Note: the PDK is modified. The flow below ran on IHP SG13G2 with a modified .lib file, in which the cells' delays, pin capacitances and power were randomly rescaled. The results are therefore not those of the original IHP SG13G2. The other PDK files (.lef, .gds, wire RC) are unchanged.

## config.mk

```make
export PLATFORM = ihp-sg13g2
export DESIGN_NAME = reset_sequencer
export DESIGN_NICKNAME = d
export VERILOG_FILES = /design/src/rtl/cfm_reset_pkg.sv /design/src/rtl/sync2.sv /design/src/rtl/reset_sequencer.sv
export SDC_FILE = /design/constraint.sdc
export NUM_CORES = 1
export LEC_CHECK = 0
export ABC_CLOCK_PERIOD_IN_PS = 1700
export BUFFER_PORTS_ARGS = -buffer_cell sg13g2_buf_4
export CORE_UTILIZATION = 58
export DETAILED_ROUTE_END_ITERATION = 10
export GPL_TIMING_DRIVEN = 0
export LIB_FILES = /design/modified/sg13g2_stdcell_typ_1p20V_25C.lib
export PLACE_DENSITY = 0.81
export SLEW_MARGIN = 20
export SYNTH_ARGS = -nofsm -noshare
export SYNTH_HDL_FRONTEND = slang
export SYNTH_SLANG_ARGS = --single-unit
```

## constraint.sdc

```tcl
create_clock -name clk_core -period 1.7 [get_ports clk_core]
set_clock_uncertainty 0.15 [all_clocks]
set_input_delay 0.085 -clock clk_core [delete_from_list [all_inputs] [get_ports clk_core]]
set_output_delay 0.085 -clock clk_core [all_outputs]
set_load 0.02 [all_outputs]
```

## src/rtl/cfm_reset_pkg.sv

```systemverilog
// Shared definitions for the reset sequencer.
// Contents:
//   seq_state_t   - sequencer FSM encoding, also driven out on the state port
//   LOCK_CNT_MAX  - saturation value of the lock-loss event counter
package cfm_reset_pkg;

    typedef enum logic [1:0] {
        ST_WAIT_LOCK = 2'd0,
        ST_DELAY     = 2'd1,
        ST_RELEASE   = 2'd2,
        ST_RUN       = 2'd3
    } seq_state_t;

    localparam logic [7:0] LOCK_CNT_MAX = 8'd255;

endpackage

```

## src/rtl/sync2.sv

```systemverilog
// Two-flop synchroniser for a single asynchronous level.
// Ports:
//   clk   - destination clock
//   rst_n - asynchronous active-low clear, both flops go to 0
//   d     - asynchronous input
//   q     - synchronised output, two clk edges of latency
module sync2 (
    input  logic clk,
    input  logic rst_n,
    input  logic d,
    output logic q
);

    logic meta_reg;
    logic q_reg;

    always_ff @(posedge clk or negedge rst_n) begin
        if (!rst_n) begin
            meta_reg <= 1'b0;
            q_reg    <= 1'b0;
        end else begin
            meta_reg <= d;
            q_reg    <= meta_reg;
        end
    end

    assign q = q_reg;

endmodule

```

## src/rtl/reset_sequencer.sv

```systemverilog
// Board-level reset sequencer placed between the PLL and the core(s).
// Qualifies PLL lock over LOCK_WINDOW consecutive synchronised samples,
// holds reset for RELEASE_DELAY cycles, then releases STAGES reset domains
// one by one, STAGE_GAP cycles apart. Lock loss sends it back to lock
// qualification; a soft request restarts the delay without requalifying.
// Ports:
//   clk_core        - core clock (PLL output)
//   reset_n         - asynchronous active-low reset
//   pll_locked      - raw PLL lock, asynchronous to clk_core
//   soft_req        - single-cycle soft reset request
//   stage_reset_n   - per-domain active-low resets, bit 0 released first
//   ready           - all stages released
//   state           - FSM state (0 WAIT_LOCK, 1 DELAY, 2 RELEASE, 3 RUN)
//   lock_lost_count - saturating count of lock losses seen in RUN
module reset_sequencer
    import cfm_reset_pkg::*;
#(
    parameter int LOCK_WINDOW   = 4,
    parameter int RELEASE_DELAY = 128,
    parameter int STAGES        = 2,
    parameter int STAGE_GAP     = 16
) (
    input  logic              clk_core,
    input  logic              reset_n,
    input  logic              pll_locked,
    input  logic              soft_req,
    output logic [STAGES-1:0] stage_reset_n,
    output logic              ready,
    output logic [1:0]        state,
    output logic [7:0]        lock_lost_count
);

    localparam int CW = $clog2(RELEASE_DELAY) + 1;
    localparam int GW = $clog2(STAGE_GAP) + 1;
    localparam int PW = $clog2(STAGES) + 1;

    logic                   sync_locked;
    seq_state_t             state_reg, state_next;
    logic [LOCK_WINDOW-1:0] window_reg, window_next;
    logic [CW-1:0]          cnt_reg, cnt_next;
    logic [GW-1:0]          gap_reg, gap_next;
    logic [PW-1:0]          ptr_reg, ptr_next;
    logic [STAGES-1:0]      stage_reg, stage_next;
    logic                   ready_reg, ready_next;
    logic [7:0]             count_reg, count_next;
    logic [STAGES-1:0]      ptr_mask;

    sync2 u_lock_sync (
        .clk   (clk_core),
        .rst_n (reset_n),
        .d     (pll_locked),
        .q     (sync_locked)
    );

    // One-hot decode of the stage pointer: the bit to release next.
    genvar gi;
    generate
        for (gi = 0; gi < STAGES; gi++) begin : g_ptr_mask
            assign ptr_mask[gi] = (ptr_reg == PW'(gi));
        end
    endgenerate

    always_ff @(posedge clk_core or negedge reset_n) begin
        if (!reset_n) begin
            state_reg  <= ST_WAIT_LOCK;
            window_reg <= '0;
            cnt_reg    <= '0;
            gap_reg    <= '0;
            ptr_reg    <= '0;
            stage_reg  <= '0;
            ready_reg  <= 1'b0;
            count_reg  <= '0;
        end else begin
            state_reg  <= state_next;
            window_reg <= window_next;
            cnt_reg    <= cnt_next;
            gap_reg    <= gap_next;
            ptr_reg    <= ptr_next;
            stage_reg  <= stage_next;
            ready_reg  <= ready_next;
            count_reg  <= count_next;
        end
    end

    always_comb begin
        state_next  = state_reg;
        // The lock window keeps sampling in every state; the cast keeps the
        // youngest LOCK_WINDOW bits so LOCK_WINDOW==1 needs no special case.
        window_next = LOCK_WINDOW'({window_reg, sync_locked});
        cnt_next    = cnt_reg;
        gap_next    = gap_reg;
        ptr_next    = ptr_reg;
        stage_next  = stage_reg;
        ready_next  = ready_reg;
        count_next  = count_reg;

        if (state_reg == ST_WAIT_LOCK) begin
            // soft_req is deliberately ignored while waiting for lock.
            if (&window_reg) begin
                state_next = ST_DELAY;
                cnt_next   = '0;
            end
        end else if (!sync_locked) begin
            // Lock loss outranks a coincident soft request.
            state_next  = ST_WAIT_LOCK;
            window_next = '0;
            cnt_next    = '0;
            gap_next    = '0;
            ptr_next    = '0;
            stage_next  = '0;
            ready_next  = 1'b0;
            if (state_reg == ST_RUN && count_reg != LOCK_CNT_MAX) begin
                count_next = count_reg + 8'd1;
            end
        end else if (soft_req) begin
            // Lock is still good, so skip requalification.
            state_next = ST_DELAY;
            cnt_next   = '0;
            gap_next   = '0;
            ptr_next   = '0;
            stage_next = '0;
            ready_next = 1'b0;
        end else begin
            case (state_reg)
                ST_DELAY: begin
                    if (cnt_reg == CW'(RELEASE_DELAY - 1)) begin
                        stage_next = stage_reg | STAGES'(1);
                        gap_next   = '0;
                        ptr_next   = PW'(1);
                        if (STAGES == 1) begin
                            state_next = ST_RUN;
                            ready_next = 1'b1;
                        end else begin
                            state_next = ST_RELEASE;
                        end
                    end else begin
                        cnt_next = cnt_reg + CW'(1);
                    end
                end
                ST_RELEASE: begin
                    if (gap_reg == GW'(STAGE_GAP - 1)) begin
                        stage_next = stage_reg | ptr_mask;
                        gap_next   = '0;
                        if (ptr_reg == PW'(STAGES - 1)) begin
                            state_next = ST_RUN;
                            ready_next = 1'b1;
                        end else begin
                            ptr_next = ptr_reg + PW'(1);
                        end
                    end else begin
                        gap_next = gap_reg + GW'(1);
                    end
                end
                default: begin
                    // ST_RUN: everything stays released.
                end
            endcase
        end
    end

    assign stage_reset_n   = stage_reg;
    assign ready           = ready_reg;
    assign state           = state_reg;
    assign lock_lost_count = count_reg;

endmodule

```

## ihp-sg13g2_excerpts/config.mk

```make
# Some lines of ihp-sg13g2/config.mk
# A value set with ?= is a default, which the design's own settings replace.
export DONT_USE_CELLS += \
sg13g2_lgcp_1 \
sg13g2_sighold \
sg13g2_slgcp_1 \
sg13g2_dfrbp_2
export IO_PLACER_V ?= Metal2
export IO_PLACER_H ?= Metal3
export MIN_ROUTING_LAYER    ?= Metal2
export MAX_ROUTING_LAYER    ?= Metal5
```

## ihp-sg13g2_excerpts/tech.lef

```lef
# Some lines of ihp-sg13g2/lef/sg13g2_tech.lef
LAYER Metal2
  TYPE ROUTING ;
  DIRECTION VERTICAL ;
  PITCH 0.48 ;
  WIDTH 0.20 ;
END Metal2
LAYER Metal3
  TYPE ROUTING ;
  DIRECTION HORIZONTAL ;
  PITCH 0.42 ;
  WIDTH 0.20 ;
END Metal3
LAYER Metal4
  TYPE ROUTING ;
  DIRECTION VERTICAL ;
  PITCH 0.48 ;
  WIDTH 0.20 ;
END Metal4
LAYER Metal5
  TYPE ROUTING ;
  DIRECTION HORIZONTAL ;
  PITCH 0.42 ;
  WIDTH 0.20 ;
END Metal5
# Some lines of ihp-sg13g2/lef/sg13g2_stdcell.lef
SITE CoreSite
  CLASS CORE ;
  SIZE 0.48 BY 3.78 ;
END CoreSite
```

## ihp-sg13g2_excerpts/setRC.tcl

```tcl
# Some lines of ihp-sg13g2/setRC.tcl
# kohm/um and pF/um, for estimates until the routed wires are extracted.
set_layer_rc -layer Metal2 -resistance 2.53519E-03 -capacitance 1.69121E-04
set_layer_rc -layer Metal3 -resistance 1.54329E-03 -capacitance 1.82832E-04
set_layer_rc -layer Metal4 -resistance 6.31424E-04 -capacitance 1.66454E-04
set_layer_rc -layer Metal5 -resistance 6.84051E-04 -capacitance 8.57431E-05
set_wire_rc -signal -resistance 2.07259E-03 -capacitance 1.73072E-04
set_wire_rc -clock -resistance 2.48603E-03 -capacitance 1.44812E-04
```

## ihp-sg13g2_excerpts/modified/cells.lib

```liberty
/* modified .lib: these are not the original PDK's values */
/* An excerpt, not the whole library; the values are the modified ones that the flow read. It holds,
   for a selection of cell families, the type with the most instances after synthesis (run 1). Some
   cells of the worst setup path after synthesis (run 1) are included. Some of that path's arcs have
   their delay table, with only the index points near the path's slews and loads. Of an arc's
   conditions, only those that set its delay on the path are kept. Further tables are examples, with
   their first few index points only. Everything else is left out. */
/* /design/modified/sg13g2_stdcell_typ_1p20V_25C.lib (modified) */
library (sg13g2_stdcell_typ_1p20V_25C) {
  delay_model : table_lookup;
  capacitive_load_unit (1,pf);
  leakage_power_unit : "1pW";
  time_unit : "1ns";
  voltage_unit : "1V";
  nom_voltage : 1.2;
  power_lut_template (POWER_7x7ds1) {
    variable_1 : input_transition_time;
    variable_2 : total_output_net_capacitance;
  }
  lu_table_template (TIMING_DELAY_7x7ds1) {
    variable_1 : input_net_transition;
    variable_2 : total_output_net_capacitance;
  }
  power_lut_template (passive_POWER_7x1ds1) {
    variable_1 : input_transition_time;
  }
  cell (sg13g2_a21o_1) {
    area : 12.7008;
    pin (X) {
      direction : "output";
      function : "((A1*A2)+B1)";
      timing () {
        related_pin : "A2";
        timing_sense : positive_unate;
        timing_type : combinational;
        when : "!B1";
        cell_rise (TIMING_DELAY_7x7ds1) {
          index_1 ("0.174, 0.3294, 0.6408");
          index_2 ("0.001, 0.0234, 0.039");
          values ( \
            "0.214678, 0.323558, 0.389961", \
            "0.269943, 0.381797, 0.448191", \
            "0.350433, 0.470055, 0.536933" \
          );
        }
      }
    }
    pin (A1) {
      direction : "input";
      capacitance : 0.00328827;
      rise_capacitance : 0.00327908;
      fall_capacitance : 0.00329748;
    }
    pin (A2) {
      direction : "input";
      capacitance : 0.00339688;
      rise_capacitance : 0.00345018;
      fall_capacitance : 0.00334357;
    }
    pin (B1) {
      direction : "input";
      capacitance : 0.00318427;
      rise_capacitance : 0.00326211;
      fall_capacitance : 0.00310645;
    }
  }
  cell (sg13g2_a21oi_1) {
    area : 9.072;
    cell_leakage_power : 104.174;
    pin (Y) {
      direction : "output";
      function : "!((A1*A2)+B1)";
      internal_power () {
        related_pin : "B1";
        rise_power (POWER_7x7ds1) {
          index_1 ("0.0186, 0.0966, 0.174");
          index_2 ("0.001, 0.0234");
          values ( \
            "0.00381427, 0.0045753", \
            "0.00371317, 0.00415202", \
            "0.00397509, 0.00402182" \
          );
        }
      }
    }
    pin (A1) {
      direction : "input";
      capacitance : 0.00364684;
      rise_capacitance : 0.00361296;
      fall_capacitance : 0.00368072;
    }
    pin (A2) {
      direction : "input";
      capacitance : 0.00368988;
      rise_capacitance : 0.00374594;
      fall_capacitance : 0.00363382;
    }
    pin (B1) {
      direction : "input";
      capacitance : 0.00348273;
      rise_capacitance : 0.00356805;
      fall_capacitance : 0.00339743;
    }
  }
  cell (sg13g2_a221oi_1) {
    area : 14.5152;
    pin (Y) {
      direction : "output";
      function : "!((A1*A2)+(B1*B2)+C1)";
      timing () {
        related_pin : "A1";
        timing_sense : negative_unate;
        timing_type : combinational;
        when : "(A2 * B1 * !B2 * !C1)";
        cell_rise (TIMING_DELAY_7x7ds1) {
          index_1 ("0.0186, 0.0966, 0.174");
          index_2 ("0.001, 0.0234");
          values ( \
            "0.161253, 0.464099", \
            "0.204057, 0.510078", \
            "0.233765, 0.544737" \
          );
        }
      }
    }
    pin (A1) {
      direction : "input";
      capacitance : 0.00358953;
      rise_capacitance : 0.00355891;
      fall_capacitance : 0.00362014;
    }
    pin (A2) {
      direction : "input";
      capacitance : 0.00363299;
      rise_capacitance : 0.00369142;
      fall_capacitance : 0.00357457;
    }
    pin (B1) {
      direction : "input";
      capacitance : 0.00353868;
      rise_capacitance : 0.00352861;
      fall_capacitance : 0.00354875;
    }
    pin (B2) {
      direction : "input";
      capacitance : 0.00365491;
      rise_capacitance : 0.00373315;
      fall_capacitance : 0.00357669;
    }
    pin (C1) {
      direction : "input";
      capacitance : 0.00345564;
      rise_capacitance : 0.00354938;
      fall_capacitance : 0.0033619;
    }
  }
  cell (sg13g2_and2_1) {
    area : 9.072;
    cell_leakage_power : 59.1723;
    pin (X) {
      direction : "output";
      function : "(A*B)";
    }
    pin (A) {
      direction : "input";
      capacitance : 0.00266969;
      rise_capacitance : 0.00267159;
      fall_capacitance : 0.00266778;
    }
    pin (B) {
      direction : "input";
      capacitance : 0.00266293;
      rise_capacitance : 0.00271897;
      fall_capacitance : 0.00260688;
    }
  }
  cell (sg13g2_and3_1) {
    area : 12.7008;
    pin (X) {
      direction : "output";
      function : "(A*B*C)";
      timing () {
        related_pin : "B";
        timing_sense : positive_unate;
        timing_type : combinational;
        cell_rise (TIMING_DELAY_7x7ds1) {
          index_1 ("0.0186, 0.0966, 0.174");
          index_2 ("0.001, 0.0234");
          values ( \
            "0.105051, 0.185046", \
            "0.137568, 0.218327", \
            "0.161709, 0.244234" \
          );
        }
      }
    }
    pin (A) {
      direction : "input";
      capacitance : 0.00266251;
      rise_capacitance : 0.00265503;
      fall_capacitance : 0.00266997;
    }
    pin (B) {
      direction : "input";
      capacitance : 0.00264013;
      rise_capacitance : 0.00268436;
      fall_capacitance : 0.0025959;
    }
    pin (C) {
      direction : "input";
      capacitance : 0.0026486;
      rise_capacitance : 0.00270544;
      fall_capacitance : 0.00259177;
    }
  }
  cell (sg13g2_buf_2) {
    area : 9.072;
    cell_leakage_power : 92.5879;
    pin (X) {
      direction : "output";
      function : "A";
      timing () {
        related_pin : "A";
        timing_sense : positive_unate;
        timing_type : combinational;
        cell_rise (TIMING_DELAY_7x7ds1) {
          index_1 ("0.0966, 0.174");
          index_2 ("0.001, 0.0468");
          values ( \
            "0.088833, 0.156487", \
            "0.111846, 0.180908" \
          );
        }
      }
    }
    pin (A) {
      direction : "input";
      capacitance : 0.00240972;
      rise_capacitance : 0.00244996;
      fall_capacitance : 0.00236948;
    }
  }
  cell (sg13g2_dfrbpq_1) {
    area : 48.9888;
    cell_leakage_power : 239.943;
    pin (Q) {
      direction : "output";
      function : "IQ";
      timing () {
        related_pin : "CLK";
        timing_sense : non_unate;
        timing_type : rising_edge;
        cell_rise (TIMING_DELAY_7x7ds1) {
          index_1 ("0.0186, 0.0966");
          index_2 ("0.001, 0.0234, 0.039");
          values ( \
            "0.179759, 0.254789, 0.304603", \
            "0.222965, 0.298657, 0.348604" \
          );
        }
      }
    }
    pin (CLK) {
      direction : "input";
      capacitance : 0.00288047;
      rise_capacitance : 0.00308812;
      fall_capacitance : 0.0026382;
      internal_power () {
        rise_power (passive_POWER_7x1ds1) {
          index_1 ("0.0186, 0.0966");
          values ( \
            "0.0143608, 0.0138587" \
          );
        }
      }
    }
    pin (D) {
      direction : "input";
      capacitance : 0.0014764;
      rise_capacitance : 0.00146591;
      fall_capacitance : 0.00148691;
    }
    pin (RESET_B) {
      direction : "input";
      capacitance : 0.00529013;
      rise_capacitance : 0.00530045;
      fall_capacitance : 0.00528152;
    }
    ff (IQ,IQN) {
      clear : "RESET_B'";
      clocked_on : "CLK";
      next_state : "D";
    }
  }
  cell (sg13g2_inv_1) {
    area : 5.4432;
    cell_leakage_power : 52.2927;
    pin (Y) {
      direction : "output";
      function : "!(A)";
      timing () {
        related_pin : "A";
        timing_sense : negative_unate;
        timing_type : combinational;
        cell_rise (TIMING_DELAY_7x7ds1) {
          index_1 ("0.0186, 0.0966");
          index_2 ("0.001, 0.0234");
          values ( \
            "0.0220042, 0.0908397", \
            "0.0426217, 0.136296" \
          );
        }
      }
    }
    pin (A) {
      direction : "input";
      capacitance : 0.00246601;
      rise_capacitance : 0.00251051;
      fall_capacitance : 0.00242151;
    }
  }
  cell (sg13g2_mux2_1) {
    area : 18.144;
    cell_leakage_power : 226.632;
    pin (X) {
      direction : "output";
      function : "(!S*A0)+(S*A1)";
      timing () {
        related_pin : "A0";
        timing_sense : positive_unate;
        timing_type : combinational;
        cell_rise (TIMING_DELAY_7x7ds1) {
          index_1 ("0.0186, 0.0966");
          index_2 ("0.001, 0.0234, 0.039");
          values ( \
            "0.0800954, 0.151691, 0.196694", \
            "0.1161, 0.188033, 0.233133" \
          );
        }
      }
    }
    pin (A0) {
      direction : "input";
      capacitance : 0.00322544;
      rise_capacitance : 0.00327469;
      fall_capacitance : 0.00317617;
    }
    pin (A1) {
      direction : "input";
      capacitance : 0.00334615;
      rise_capacitance : 0.0033952;
      fall_capacitance : 0.00329709;
    }
    pin (S) {
      direction : "input";
      capacitance : 0.00585836;
      rise_capacitance : 0.00591204;
      fall_capacitance : 0.00580467;
    }
  }
  cell (sg13g2_nand2_1) {
    area : 7.2576;
    cell_leakage_power : 38.1854;
    pin (Y) {
      direction : "output";
      function : "!(A*B)";
      timing () {
        related_pin : "A";
        timing_sense : negative_unate;
        timing_type : combinational;
        cell_rise (TIMING_DELAY_7x7ds1) {
          index_1 ("0.0186, 0.0966, 0.174");
          index_2 ("0.001, 0.0234, 0.039");
          values ( \
            "0.0215821, 0.0825173, 0.123591", \
            "0.0415203, 0.123037, 0.165576", \
            "0.0514703, 0.155143, 0.202762" \
          );
        }
      }
    }
    pin (A) {
      direction : "input";
      capacitance : 0.00300137;
      rise_capacitance : 0.00304475;
      fall_capacitance : 0.00295799;
    }
    pin (B) {
      direction : "input";
      capacitance : 0.00309724;
      rise_capacitance : 0.00321987;
      fall_capacitance : 0.00297461;
    }
  }
  cell (sg13g2_nor2_1) {
    area : 7.2576;
    cell_leakage_power : 35.6571;
    pin (Y) {
      direction : "output";
      function : "!(A+B)";
    }
    pin (A) {
      direction : "input";
      capacitance : 0.00255417;
      rise_capacitance : 0.00253023;
      fall_capacitance : 0.00257811;
    }
    pin (B) {
      direction : "input";
      capacitance : 0.00245201;
      rise_capacitance : 0.00251393;
      fall_capacitance : 0.00239009;
    }
  }
  cell (sg13g2_nor2_2) {
    area : 10.8864;
    pin (Y) {
      direction : "output";
      function : "!(A+B)";
      timing () {
        related_pin : "B";
        timing_sense : negative_unate;
        timing_type : combinational;
        cell_fall (TIMING_DELAY_7x7ds1) {
          index_1 ("0.0186, 0.0966");
          index_2 ("0.001, 0.0234, 0.039");
          values ( \
            "0.0278575, 0.0671307, 0.0917274", \
            "0.054473, 0.12274, 0.15431" \
          );
        }
      }
    }
    pin (A) {
      direction : "input";
      capacitance : 0.00487479;
      rise_capacitance : 0.00483638;
      fall_capacitance : 0.00491319;
    }
    pin (B) {
      direction : "input";
      capacitance : 0.00470763;
      rise_capacitance : 0.00483094;
      fall_capacitance : 0.00458431;
    }
  }
  cell (sg13g2_o21ai_1) {
    area : 9.072;
    cell_leakage_power : 58.2544;
    pin (Y) {
      direction : "output";
      function : "!((A1+A2)*B1)";
      timing () {
        related_pin : "A1";
        timing_sense : negative_unate;
        timing_type : combinational;
        cell_rise (TIMING_DELAY_7x7ds1) {
          index_1 ("0.0186, 0.0966");
          index_2 ("0.001, 0.0234");
          values ( \
            "0.0995938, 0.333204", \
            "0.142069, 0.381488" \
          );
        }
      }
      internal_power () {
        related_pin : "B1";
        rise_power (POWER_7x7ds1) {
          index_1 ("0.0186, 0.0966");
          index_2 ("0.001, 0.0234");
          values ( \
            "0.00293444, 0.0038243", \
            "0.00266869, 0.00341533" \
          );
        }
      }
    }
    pin (A1) {
      direction : "input";
      capacitance : 0.00364127;
      rise_capacitance : 0.00374131;
      fall_capacitance : 0.00354123;
    }
    pin (A2) {
      direction : "input";
      capacitance : 0.00360785;
      rise_capacitance : 0.00380974;
      fall_capacitance : 0.00340595;
    }
    pin (B1) {
      direction : "input";
      capacitance : 0.0034664;
      rise_capacitance : 0.00356359;
      fall_capacitance : 0.00336921;
    }
  }
  cell (sg13g2_or4_1) {
    area : 14.5152;
    cell_leakage_power : 81.9119;
    pin (X) {
      direction : "output";
      function : "(A+B+C+D)";
      timing () {
        related_pin : "A";
        timing_sense : positive_unate;
        timing_type : combinational;
        cell_rise (TIMING_DELAY_7x7ds1) {
          index_1 ("0.0186, 0.0966, 0.174");
          index_2 ("0.001, 0.0234, 0.039");
          values ( \
            "0.075656, 0.153654, 0.203141", \
            "0.123906, 0.201732, 0.251236", \
            "0.157247, 0.236457, 0.28578" \
          );
        }
      }
    }
    pin (A) {
      direction : "input";
      capacitance : 0.00219967;
      rise_capacitance : 0.00221087;
      fall_capacitance : 0.00218848;
    }
    pin (B) {
      direction : "input";
      capacitance : 0.00212258;
      rise_capacitance : 0.00215241;
      fall_capacitance : 0.00209275;
    }
    pin (C) {
      direction : "input";
      capacitance : 0.00209473;
      rise_capacitance : 0.00213806;
      fall_capacitance : 0.00205141;
    }
    pin (D) {
      direction : "input";
      capacitance : 0.00202495;
      rise_capacitance : 0.00211358;
      fall_capacitance : 0.00193631;
    }
  }
  cell (sg13g2_xnor2_1) {
    area : 14.5152;
    cell_leakage_power : 81.8021;
    pin (Y) {
      direction : "output";
      function : "!(A^B)";
      timing () {
        related_pin : "A";
        timing_sense : non_unate;
        timing_type : combinational;
        cell_rise (TIMING_DELAY_7x7ds1) {
          index_1 ("0.0186, 0.0966, 0.174");
          index_2 ("0.001, 0.0234");
          values ( \
            "0.0728908, 0.249796", \
            "0.109797, 0.292901", \
            "0.132723, 0.330132" \
          );
        }
      }
    }
    pin (A) {
      direction : "input";
      capacitance : 0.00708346;
      rise_capacitance : 0.00712527;
      fall_capacitance : 0.00704164;
    }
    pin (B) {
      direction : "input";
      capacitance : 0.00641127;
      rise_capacitance : 0.00643811;
      fall_capacitance : 0.00638443;
    }
  }
}
```

# results with the modified .lib
* Yosys cells after proc, flatten, opt, wreduce, memory -nomap -nowiden
Index checks and enable logic that the tools add are counted.
Word-level totals: register bits 34, bits of input ports 4, output and inout port bits 13, word-level logic and storage cells 89
Cells by class: add/subtract/negate cells 4, equality and inequality tests 22, muxes and demuxes 37, bitwise logic cells 3, reduce and logical (&&, ||, !) cells 12
Operators by type and width (number):
- $mux 8 | 6
- $mux 2 | 15
- $ne 4x4->1 const B | 6
- $mux 5 | 4
- $ne 5x5->1 const B | 4
- $add 8x1->8 const B | 2
- $reduce_and 4->1 | 4
- $ne 3x3->1 const B | 4
- $pmux 2 s2 | 3
- $pmux 5 s2 | 1
- $reduce_and 5->1 | 2
- $reduce_and 3->1 | 3
- $eq 8x7->1 const B | 1
- $mux 4 | 2
- $ne 8x8->1 const B | 1
- $mux 1 | 6
- $add 5x1->5 const B | 1
- $eq 5x4->1 const B | 1
- $eq 2x1->1 const B | 2
- $eq 2x2->1 const B | 2
- $logic_not 2->1 | 2
- $add 2x1->2 const B | 1
- $ne 2x1->1 const B | 1
- $not 1->1 | 2
- 2 further kinds | 2

* Logic depth before layout (Yosys ltp)
Gate-level depths: netlist (run 1).
depth in word-level cells 7, depth in mapped cells 6, gate-level depth less buffers 4

* Hierarchy
From an unflattened synthesis (run 1), not the netlist that was laid out.
Second synthesis, totals: cells, all modules 179, area, all modules 3044.4 µm²
Modules (own cells, without submodules):
- reset_sequencer | instances 1, cells an instance 177, area an instance 2946.4 µm², sequential area each 1567.6 µm²
- sync2 | instances 1, cells an instance 2, area an instance 98.0 µm², sequential area each 98.0 µm²

* Worst setup path after synthesis (run 1)
OpenSTA, ideal clock, no wires.
path kind register to register, start point register state_reg[1] (netlist: state[1]), end point register cnt_reg[5], setup time 136 ps, arrival 1338 ps, data required time 1414 ps, setup slack 75 ps, cell stages (with the launch flop) 6, path buffers 1, clock period less this slack 1625 ps, cells stage by stage dfrbpq_1 -> buf_2 -> nor2_2 -> a221oi_1 -> a21o_1 -> and3_1
Between the ends: longest elaborated chain between the ends 3
Ends and longest elaborated chain:
- start: declaration | RTL line reset_sequencer.sv:38 | seq_state_t state_reg, state_next;
- start signal: assignment | RTL line reset_sequencer.sv:74 | state_reg <= state_next;
- $eq 2x1->1 / $logic_not 2->1 (equally long branches) | RTL line reset_sequencer.sv:124, reset_sequencer.sv:97
- $ne 4x4->1 (no line) / $ne 2x1->1 (equally long branches)
- $reduce_and 3->1 (no line)
- end signal: assignment | RTL line reset_sequencer.sv:76 | cnt_reg <= cnt_next;
- end: declaration | RTL line reset_sequencer.sv:40 | logic [CW-1:0] cnt_reg, cnt_next;
Parallel ways exist; a longest one is shown, timed or not. A chain may end at the register's enable or synchronous reset.

* Final worst setup path (run 1)
start point register state_reg[0] (netlist: state[0]), end point register count_reg[6] (netlist: lock_lost_count[6])
Between the ends: longest elaborated chain between the ends 3
Ends and longest elaborated chain:
- $eq 2x2->1 / $logic_not 2->1 (equally long branches) | RTL line reset_sequencer.sv:112, reset_sequencer.sv:97
- $logic_and 1x1->1 / $not 1->1 (equally long branches)
- $reduce_and 3->1 (no line) (*)
- end signal: assignment | RTL line reset_sequencer.sv:81 | count_reg <= count_next;
- end: declaration | RTL line reset_sequencer.sv:45 | logic [7:0] count_reg, count_next;
Mark *: on every way between the ends. The rest lies on a longest branch, timed or not.

* Cells and area after synthesis (run 1), for the excerpt's cell types
Instances and area:
- dfrbpq_1 | number 34, total area 1665.6 µm²
- a21oi_1 | number 16, total area 145.2 µm²
- o21ai_1 | number 15, total area 136.1 µm²
- nand2_1 | number 14, total area 101.6 µm²
- nor2_1 | number 13, total area 94.3 µm²
- inv_1 | number 11, total area 59.9 µm²
- and2_1 | number 6, total area 54.4 µm²
- a21o_1 | number 5, total area 63.5 µm²
- mux2_1 | number 3, total area 54.4 µm²
- a221oi_1 | number 3, total area 43.5 µm²
- or4_1 | number 2, total area 29.0 µm²
- xnor2_1 | number 2, total area 29.0 µm²
- and3_1 | number 2, total area 25.4 µm²
- buf_2 | number 2, total area 18.1 µm²
- nor2_2 | number 1, total area 10.9 µm²
- other types (12) | number 61, total area 624.1 µm²
- all cells | number 190, total area 3155.2 µm²

* Worst setup path after synthesis (run 1), arc by arc
OpenSTA, ideal clock, no wires.
Launch: path kind register to register, launch clock arrival 0.0000 ns
Arc by arc:
- dfrbpq_1 | pins CLK -> Q, edge in and out rise -> rise, input transition 0.0000 ns, fanout 2, load 0.0224 pF, cell delay 0.2412 ns
- buf_2 | pins A -> X, edge in and out rise -> rise, input transition 0.1144 ns, fanout 10, load 0.0306 pF, cell delay 0.1381 ns
- nor2_2 | pins B -> Y, edge in and out rise -> fall, input transition 0.0709 ns, fanout 9, load 0.0265 pF, cell delay 0.1102 ns
- a221oi_1 | pins A1 -> Y, edge in and out fall -> rise, input transition 0.1103 ns, fanout 5, load 0.0168 pF, cell delay 0.4256 ns
- a21o_1 | pins A2 -> X, edge in and out rise -> rise, input transition 0.4204 ns, fanout 1, load 0.0027 pF, cell delay 0.3020 ns
- and3_1 | pins B -> X, edge in and out rise -> rise, input transition 0.0539 ns, fanout 1, load 0.0015 pF, cell delay 0.1214 ns
End of the path: arrival 1.3385 ns, data required time 1.4137 ns, setup slack 0.0752 ns

# results with the modified .lib
==> results.py, run 1 <==
metrics = {
    "power_and_ir_drop": {
        "leakagePower_nw": 73.92,
        "max-vdd-ir-drop_mv": 3.455,
        "powerDensity_nw_per_um2": 584.4,
        "power_mw": 2.217,
    },
    "placed_design": {
        "dpl_cell_area_um2": 3460,
        "port_buffers": 16,
        "place_hpwl_mm": 4.076,
        "gp_congestion": 0.4878,
    },
    "clocking": {
        "cts_tree": "built",
        "htreeDepth": 3,
        "cts.sinks": 34,
        "clk_pin_slew_ns": 0.04,
        "clockBufferDepth": 2,
        "cts_buffers": 9,
        "root_buffer": "buf_4",
        "clkLatencyLatePin_ns": 0.20,
    },
    "timing": {
        "drv_fanout": 0,
        "hold_viol": 0,
        "rsz0062_at_grt": "yes",
        "fmax_ghz": 0.6121,
        "maxSlewViolCount": 0,
        "max_slew_margin": 0.8784,
        "setup_viol": 0,
        "worstMarginPinSlew_ns": 0.3050,
        "setup_tns_ns": 0,
        "period_share": 0.9611,
        "period_needed_ns": 1.634,
    },
    "global_route": {
        "grt_antenna_before_repair": 0,
        "grt_max_degree": 9,
        "first_global_vias": 1581,
        "grt_pass1_wl_mm": 9.223,
        "grt_util_all_layers": 0.06785,
        "grt_overflow": 0,
    },
    "hold_path": {
        "hp-class": "input pin to flip-flop",
    },
    "worst_setup_path": {
        "required_ns": 1.62,
        "critPathMaxStageDelay_ns": 0.25,
        "worstPathCellList": "buf_2 -> buf_1 -> nand3b_1 -> nor4_2 -> buf_2 -> nand4_1 -> nor2b_1",
        "crit_family": "simple AND/OR/NAND/NOR gates",
        "cp.arrival_ns": 1.55,
        "cp_max_fo": 8,
        "cp_slowest_cell": "dfrbpq_1",
        "end_kind": "flip-flop",
        "crit_type": "flip-flop to flip-flop",
        "crit_top_cell": "buf_2",
        "worst-path-buf-inv": 3,
        "start_kind": "flip-flop",
    },
    "floorplan": {
        "start_util": 0.5982,
        "die_h_um": 108.8,
        "dieArea_um2": 11830,
        "nWellTaps": 0,
        "ios": 17,
        "die_w_um": 108.8,
        "rows": 19,
        "fp.coreArea_um2": 5274,
    },
    "yosys": {
        "yosysWarnings": 1,
        "ys_seq_elements": 34,
        "avgSynthCellArea_um2": 16.61,
        "synth_cells": 190,
        "yosysSeqAreaShare": 0.5279,
        "synthDistinctLibCells": 27,
        "synthesis.area_um2": 3155,
        "syn-num-nets": 194,
    },
    "run": {
        "maxCapViolations": 0,
    },
    "routing": {
        "wire_per_inst_um": 23.15,
        "first_iter_violations": 211,
        "drc_errors": 0,
        "avgViaCountPerCell": 6.481,
        "firstDrtPassIters": 4,
        "vias": 1536,
        "postRouteAntennaNets": 0,
        "routed_wl_mm": 5.487,
    },
    "finish": {
        "areaGrowthSynthToFinish_pct": 20.24,
        "final_area_um2": 3794,
        "nets": 237,
        "layout_commonest_cell": "dfrbpq_1",
        "final_cell_mix": "dfrbpq_1, buf_4, o21ai_1, a21oi_1, nand2_1",
        "drive_above_1_share": 0.2025,
        "num_antenna_cells": 0,
        "fillers": 243,
    },
    "status": {
        "status": "finished, final reports clean",
    },
}
## cells by family (layout without fill, tap and decap cells)
family	after synthesis	after routing	synth area share
xor+xnor	2	2	0.009201
buf+inv	15	62	0.02933
compound gates	41	41	0.1299
simple gates	94	94	0.2801
mux	4	4	0.02358
flops	34	34	0.5279
## worst register-to-register path: stages, from the launching register on
cell	delay (ns)
dfrbpq_1	0.25
buf_2	0.11
buf_1	0.14
nand3b_1	0.22
nor4_2	0.25
buf_2	0.15
nand4_1	0.11
nor2b_1	0.13
## synthesized netlist by cell type, drive strengths merged
cell    count  area [um2]
o21ai      15       136.1
dfrbpq     34        1666
nor2       14       105.2
nand2b      9       81.65
nor4        4       43.55
or4         2       29.03
buf         4       32.66
a21oi      16       145.2
nand2      14       101.6
and2        6       54.43
xnor2       2       29.03
nand3       8       72.58
and3        2       25.40
and4        3       43.55
nor2b      12       108.9
a221oi      3       43.55
nand3b      6       76.20
a22oi       2       21.70
mux2        4       74.39
nand4       8       87.09
a21o        5       63.50
nor3        5       45.36
or2         1       9.072
inv        11       59.88
## power breakdown
part / switching [mW] / total, mW / internal, mW
registers: 0.0343 / 1.52 / 1.49
logic: 0.0804 / 0.176 / 0.0959
clock network: 0.194 / 0.521 / 0.326
## metrics by stage
| step | hold slack [ns] | setup slack, ns | utilization | std cells |
|---|---|---|---|---|
| after floorplan | -0.02794 | 0.07521 | - | 190 |
| after global placement | 0.03025 | -0.04573 | 0.6422 | 206 |
| after detailed placement | 0.03051 | -0.2154 | 0.6560 | 216 |
| after CTS | 0.01486 | 0.006354 | 0.7093 | 236 |
| after global routing | 0.03899 | -0.04787 | 0.7193 | 237 |
| final | 0.02651 | 0.06616 | 0.7193 | 237 |
## worst paths after layout
path / from / end / slack [ns] / cells after the start
worst max-delay path: state[0]$_DFFE_PN0P_ / lock_lost_count[6]$_DFFE_PN0P_ / 0.07 / 7
worst min-delay path: soft_req / state[0]$_DFFE_PN0P_ / 0.03 / 3
worst max register to register: state[0]$_DFFE_PN0P_ / lock_lost_count[6]$_DFFE_PN0P_ / 0.07 / 7
worst min register to register: u_lock_sync.meta_reg$_DFF_PN0_ / u_lock_sync.q$_DFF_PN0_ / 0.08 / 0
max in group asynchronous: reset_n / window_reg[3]$_DFF_PN0_ / 0.95 / 4
min in group asynchronous: reset_n / cnt_reg[3]$_DFFE_PN0P_ / 0.27 / 3
## repair_timing
| action | 4_1_cts | 5_1_grt |
|---|---|---|
| gates resized for setup | 2 | 8 |
| pin swaps | 2 | 2 |
| hold endpoints to repair | 1 | 0 |
| hold buffers | 1 | 0 |
| setup buffers | 4 | 1 |
| setup endpoints to repair | 10 | 12 |
## area by class of cell
class                      count  area [um2]  area share
sequential                    34        1666      0.4390
timing repair buffer          32       368.3     0.09708
buffer                         4       32.66    0.008608
inverter                      11       59.88     0.01578
multi-input combinational    141        1450      0.3821
clock buffer                  15       217.7     0.05739
## metal layers
| layer | global-route usage | share of wire | up-vias | routed length [um] |
|---|---|---|---|---|
| Metal4 | 0.004850 | 0.043 | 2 | 238 |
| Metal3 | 0.09666 | 0.41 | 41 | 2256 |
| Metal2 | 0.1823 | 0.54 | 704 | 2983 |
| Metal5 | 0 | 0.0015 | - | 8 |
| Metal1 | - | - | 789 | - |
No activity file was read; power rests on OpenSTA's default activity.
==> inputs of run 2 (changes only) <==
Settings changed: PLACE_DENSITY 0.81 to 0.89, SYNTH_HIERARCHICAL from default to 1.
# results with the modified .lib
==> run 2 against run 1 <==
- fmax is 3.4% higher
- final cell count fell by 3.4%
- non-clock buffer count increased by 3
- sequential power about the same
- largest cell class unchanged
==> results.py, run 2 <==
metrics = {
    "routing": {
        "first_iter_violations": 186,
        "metal4_length_um": 382,
        "vias": 1515,
        "avgViaCountPerCell": 6.616,
        "drc_errors": 0,
        "dr_wl_metal3_mm": 2.294,
        "postRouteAntennaNets": 0,
        "routed_wl_mm": 5.663,
        "wire_per_inst_um": 24.73,
        "drt-metal2-wl_mm": 2.986,
        "firstDrtPassIters": 4,
    },
    "yosys": {
        "muxShareOfSynthArea": 0.01788,
        "yosysSeqAreaShare": 0.5471,
        "yosys.area_share.simple": 0.2765,
        "synth_top_area_share": 0.5471,
        "yosysWarnings": 4,
        "ys_seq_elements": 34,
        "synthesis.area_um2": 3045,
        "ys_top_cells_by_count": "dfrbpq_1, nand2_1, nor2_1, a21oi_1, o21ai_1",
        "synth_cells": 179,
        "synth_xor_xnor_area_share": 0.02384,
        "synth_compound_area_frac": 0.1180,
        "synth_ff_type": "dfrbpq_1",
        "synthDistinctLibCells": 27,
        "syn-num-nets": 183,
        "yosysMostFrequentCell": "dfrbpq_1",
        "yosys-top-cells-area": "dfrbpq_1, nand2_1, a21oi_1, o21ai_1, nor2_1",
        "synth_comb_area_leader": "simple AND/OR/NAND/NOR gates",
        "yosysTopAreaCell": "dfrbpq_1",
        "avgSynthCellArea_um2": 17.01,
    },
    "finish": {
        "fillers": 204,
        "areaGrowthSynthToFinish_pct": 20.20,
        "fin_util": 0.7470,
        "nets": 229,
        "num_antenna_cells": 0,
        "drive_above_1_share": 0.1834,
        "multi_input_area_um2": 1337,
        "final_cell_mix": "dfrbpq_1, buf_4, nand2_1",
        "final-seq-area_um2": 1667,
        "layout_commonest_cell": "dfrbpq_1",
        "final_area_um2": 3660,
    },
    "power_and_ir_drop": {
        "clkPwrFrac": 0.223,
        "internal_power_mw": 1.943,
        "powerDensity_nw_per_um2": 637.6,
        "max-vdd-ir-drop_mv": 6.403,
        "power.switching_mw": 0.3902,
        "p_seq_frac": 0.660,
        "swShare": 0.1672,
        "combPwrFrac": 0.118,
        "leakagePower_nw": 63.55,
    },
    "floorplan": {
        "ios": 17,
        "nWellTaps": 0,
        "die_w_um": 107.5,
        "rows": 18,
        "die_h_um": 107.5,
        "dieArea_um2": 11550,
        "start_util": 0.6215,
        "fp.coreArea_um2": 4899,
    },
    "timing": {
        "setup_viol": 0,
        "max_slew_margin": 0.8578,
        "period_needed_ns": 1.581,
        "hold_viol": 0,
        "hold_slack_ns": 0.01770,
        "maxSlewViolCount": 0,
        "period_share": 0.9298,
        "worstMarginPinSlew_ns": 0.3566,
        "drv_fanout": 0,
        "fmax_ghz": 0.6326,
    },
    "worst_setup_path": {
        "end_kind": "flip-flop",
        "cp.arrival_ns": 1.46,
        "start_kind": "flip-flop",
        "crit_type": "flip-flop to flip-flop",
        "cp_max_fo": 8,
        "required_ns": 1.58,
    },
    "placed_design": {
        "place_hpwl_mm": 4.153,
        "gp_congestion": 0.4745,
        "dpl_cell_area_um2": 3349,
        "port_buffers": 16,
    },
    "hold_path": {
        "hp-class": "input pin to flip-flop",
    },
    "clocking": {
        "clkLatencyLatePin_ns": 0.20,
        "clk_pin_slew_ns": 0.04,
        "clockBufferDepth": 2,
        "cts_tree": "built",
        "htreeDepth": 3,
        "cts.sinks": 34,
        "cts_buffers": 9,
        "root_buffer": "buf_4",
    },
    "global_route": {
        "grt_pass1_wl_mm": 9.590,
        "grt_overflow": 0,
        "first_global_vias": 1520,
        "grt_util_all_layers": 0.07717,
        "grt_max_degree": 9,
        "grt_antenna_before_repair": 0,
    },
    "run": {
        "maxCapViolations": 0,
    },
    "status": {
        "status": "finished, final reports clean",
    },
}
run 2: cell types whose count changed after synthesis, sizes merged, moves of 4 or more:
cell / before / now
or3: 0 / 4
inv: 11 / 4
nor2: 14 / 20
nor2b: 12 / 7
nand2: 14 / 21
run 2: worst max-delay path, cell delays in order, from the launching register on:
cell and delay, ns:
dfrbpq_1 0.22, buf_1 0.08, buf_2 0.13, nand3b_1 0.18, nor3_1 0.35, nor2_1 0.16, a21oi_1 0.15
run 2: repair_timing:
action                                  4_1_cts  5_1_grt
setup buffers                                 4        4
endpoints found under the hold margin         1        0
pin swaps                                     1        2
gates resized for setup                       1        5
endpoints found under the setup margin       11       12
hold buffers                                  1        0
run 2: area by class of cell:
class	instances	share of cell area
sequential	34	0.4556
timing repair buffer	35	0.1056
inverter	4	0.005949
clock buffer	15	0.05949
buffer	4	0.007933
multi-input combinational	137	0.3654
run 2: worst paths after layout:
check / startpoint / endpoint / slack [ns] / depth (start not counted)
setup / recovery: state[1]$_DFFE_PN0P_ / lock_lost_count[6]$_DFFE_PN0P_ / 0.12 / 6
hold / removal: soft_req / gap_reg[2]$_DFFE_PN0P_ / 0.02 / 4
setup reg to reg: state[1]$_DFFE_PN0P_ / lock_lost_count[6]$_DFFE_PN0P_ / 0.12 / 6
hold reg to reg: u_lock_sync/meta_reg$_DFF_PN0_ / u_lock_sync/q$_DFF_PN0_ / 0.08 / 0
max in group asynchronous: reset_n / lock_lost_count[2]$_DFFE_PN0P_ / 1.02 / 3
min in group asynchronous: reset_n / stage_reset_n[1]$_DFFE_PN0P_ / 0.07 / 2
run 2: cells by family after synthesis:
group           Yosys count
xor+xnor                  5
simple gates             91
flops                    34
compound gates           38
buf+inv                   8
mux                       3
run 2: metrics by stage:
| stage | instances | power, mW | worst slack [ns] | setup TNS (ns) |
|---|---|---|---|---|
| global route | 229 | 2.407 | -0.008178 | -0.01284 |
| detailed placement | 205 | 1.800 | -0.1004 | -0.3636 |
| floorplan | 179 | 1.705 | 0.2077 | 0 |
| CTS | 225 | 2.324 | 0.004128 | 0 |
| finish | 229 | 2.334 | 0.1193 | 0 |
| global placement | 195 | 1.771 | 0.01331 | 0 |
run 2: routing by layer:
| layer | vias to the layer above | part of all wire | global-route usage |
|---|---|---|---|
| Metal4 | 0 | 0.067 | 0.002981 |
| Metal5 | - | 0 | 0 |
| Metal3 | 62 | 0.41 | 0.1113 |
| Metal1 | 748 | - | - |
| Metal2 | 705 | 0.53 | 0.2066 |
run 2: power by group through the flow:
stage          Clock [mW]  Combinational [mW]  Sequential (mW)
2_1_floorplan           0               0.157             1.55
3_3_place_gp            0               0.224             1.55
3_5_place_dp            0               0.249             1.55
4_1_cts             0.528               0.262             1.53
5_1_grt             0.562               0.301             1.54
6_report            0.520               0.274             1.54
==> inputs of run 3 (changes only) <==
Settings changed: ABC_AREA from default to 1, PLACE_DENSITY 0.89 to 0.88.
# results with the modified .lib
==> run 3 against run 2 <==
- combinational power grew 81%
- via count shrank 6.1%
- routed wire length shrank 14%
- die area grew 4.8%
- core utilization shrank 4.0 points
- setup slack gained 0.10 ns
- critical path type unchanged
==> results.py, run 3 <==
metrics = {
    "floorplan": {
        "fp.coreArea_um2": 5343,
        "ios": 17,
        "die_h_um": 110.0,
        "dieArea_um2": 12100,
        "rows": 19,
        "nWellTaps": 0,
        "start_util": 0.6105,
        "die_w_um": 110.0,
    },
    "finish": {
        "drive_above_1_share": 0.1741,
        "areaGrowthSynthToFinish_pct": 15.85,
        "final_cell_mix": "nand2_1, inv_1, dfrbpq_1",
        "nets": 270,
        "num_antenna_cells": 0,
        "layout_commonest_cell": "nand2_1",
        "fin_cells": 270,
    },
    "run": {
        "maxCapViolations": 0,
    },
    "timing": {
        "worstMarginPinSlew_ns": 0.3629,
        "fmax_ghz": 0.6763,
        "period_share": 0.8698,
        "hold_viol": 0,
        "setup_viol": 0,
        "period_needed_ns": 1.479,
        "max_slew_margin": 0.8553,
        "maxSlewViolCount": 0,
        "finalWorstSetupSlack_ns": 0.2214,
        "rsz0062_at_grt": "no",
        "drv_fanout": 0,
        "setup_tns_ns": 0,
    },
    "clocking": {
        "postCtsSetupRepairBufs": 0,
        "htreeDepth": 3,
        "clkLatencyLatePin_ns": 0.20,
        "clk_pin_slew_ns": 0.04,
        "cts_buffers": 9,
        "clockBufferDepth": 2,
        "hold_buffers": 1,
        "cts_tree": "built",
        "ctsResizeCount": 0,
        "cts.sinks": 34,
        "root_buffer": "buf_4",
    },
    "yosys": {
        "ys_top_cells_by_count": "nand2_1, dfrbpq_1, inv_1, nand3_1, nand2b_1",
        "synth_ff_type": "dfrbpq_1",
        "synthDistinctLibCells": 17,
        "avgSynthCellArea_um2": 14.12,
        "yosysTopAreaCell": "dfrbpq_1",
        "synthesis.area_um2": 3262,
        "yosysSeqAreaShare": 0.5106,
        "synth_cells": 231,
        "yosys-top-cells-area": "dfrbpq_1, nand2_1, inv_1, nand3_1, nand2b_1",
        "yosysWarnings": 4,
        "ys_seq_elements": 34,
        "syn-num-nets": 235,
        "yosysMostFrequentCell": "nand2_1",
        "synth_top_area_share": 0.5106,
    },
    "global_route": {
        "grt_antenna_before_repair": 0,
        "grt_util_all_layers": 0.06310,
        "grt_overflow": 0,
        "first_global_vias": 1468,
        "grt_pass1_wl_mm": 8.488,
        "grt_max_degree": 9,
    },
    "worst_setup_path": {
        "worst-path-buf-inv": 2,
        "end_kind": "flip-flop",
        "required_ns": 1.62,
        "crit_type": "flip-flop to flip-flop",
        "start_kind": "flip-flop",
        "cp.arrival_ns": 1.40,
        "cp_max_fo": 7,
        "crit_family": "simple AND/OR/NAND/NOR gates",
        "cp_slowest_cell": "nand4_1",
        "critPathMaxStageDelay_ns": 0.31,
        "worstPathCellList": "nand2_2 -> inv_4 -> nand4_1 -> inv_2 -> nand4_1 -> nand2_2 -> nand2_1 -> nand2_1",
    },
    "placed_design": {
        "gp_congestion": 0.4671,
        "place_ws_ns": 0.2465,
        "port_buffers": 16,
        "dp_cells": 254,
        "place_hpwl_mm": 3.655,
    },
    "routing": {
        "routed_wl_mm": 4.889,
        "avgViaCountPerCell": 5.267,
        "vias": 1422,
        "postRouteAntennaNets": 0,
        "wire_per_inst_um": 18.11,
        "first_iter_violations": 78,
        "drc_errors": 0,
        "firstDrtPassIters": 4,
    },
    "power_and_ir_drop": {
        "max-vdd-ir-drop_mv": 5.178,
        "powerDensity_nw_per_um2": 709.8,
        "leakagePower_nw": 73.80,
    },
    "status": {
        "status": "finished, final reports clean",
    },
    "hold_path": {
        "hp-class": "input pin to flip-flop",
    },
}
-- run 3: final timing paths --
kind                                           startpoint                        endpoint  slack [ns]  cells after the start
max                        lock_lost_count[0]$_DFFE_PN0P_  lock_lost_count[4]$_DFFE_PN0P_        0.22                      8
min                                              soft_req               ready$_DFFE_PN0P_        0.06                      6
max reg2reg                lock_lost_count[0]$_DFFE_PN0P_  lock_lost_count[4]$_DFFE_PN0P_        0.22                      8
min reg2reg                u_lock_sync/meta_reg$_DFF_PN0_         u_lock_sync/q$_DFF_PN0_        0.08                      0
max in group asynchronous                         reset_n  lock_lost_count[3]$_DFFE_PN0P_        1.01                      3
min in group asynchronous                         reset_n          ptr_reg[0]$_DFFE_PN0P_        0.10                      2
-- run 3: metrics by stage --
step                      cell area, um2  total power, mW  hold slack, ns    util
after floorplan                     3262            2.009        -0.02794       -
after global placement              3495            2.150         0.02932  0.6540
after detailed placement            3545            2.170         0.02995  0.6635
after CTS                           3779            2.698         0.05713  0.7073
after global routing                3779            2.801         0.08389  0.7073
final                               3779            2.682         0.05792  0.7073
-- run 3: report_power, final --
group	total, mW	internal [mW]	switching [mW]
clock	0.527	0.327	0.200
combinational	0.497	0.209	0.288
sequential	1.66	1.59	0.0649
-- run 3: cell families (layout without fill, tap and decap cells) --
family,after synthesis,count (layout),share of synthesized area
AND/OR/NAND/NOR,142,142,0.3621
buffers and inverters,39,78,0.07008
flip-flops,34,34,0.5106
AO/OA/AOI/OAI,9,9,0.02503
XOR/XNOR,6,6,0.02670
multiplexers,1,1,0.005562
-- run 3: worst reg2reg max path, stage by stage, from the launching register on --
cell and delay (ns):
dfrbpq_1 0.28, nand2_2 0.11, inv_4 0.04, nand4_1 0.13
inv_2 0.07, nand4_1 0.31, nand2_2 0.14, nand2_1 0.07
nand2_1 0.04
-- run 3: final cells by class --
cell class	instances	area (um2)
Clock buffer	15	217.7
Inverter	39	228.6
Sequential cell	34	1666
Fill cell	261	1564
Timing Repair Buffer	24	299.4
Multi-Input combinational cell	158	1368
-- run 3: metal layers --
metal,wire (um),GRT usage,vias to the layer above
Metal4,68,0,2
Metal5,12,0,-
Metal3,2036,0.09704,17
Metal1,-,-,815
Metal2,2772,0.1643,588
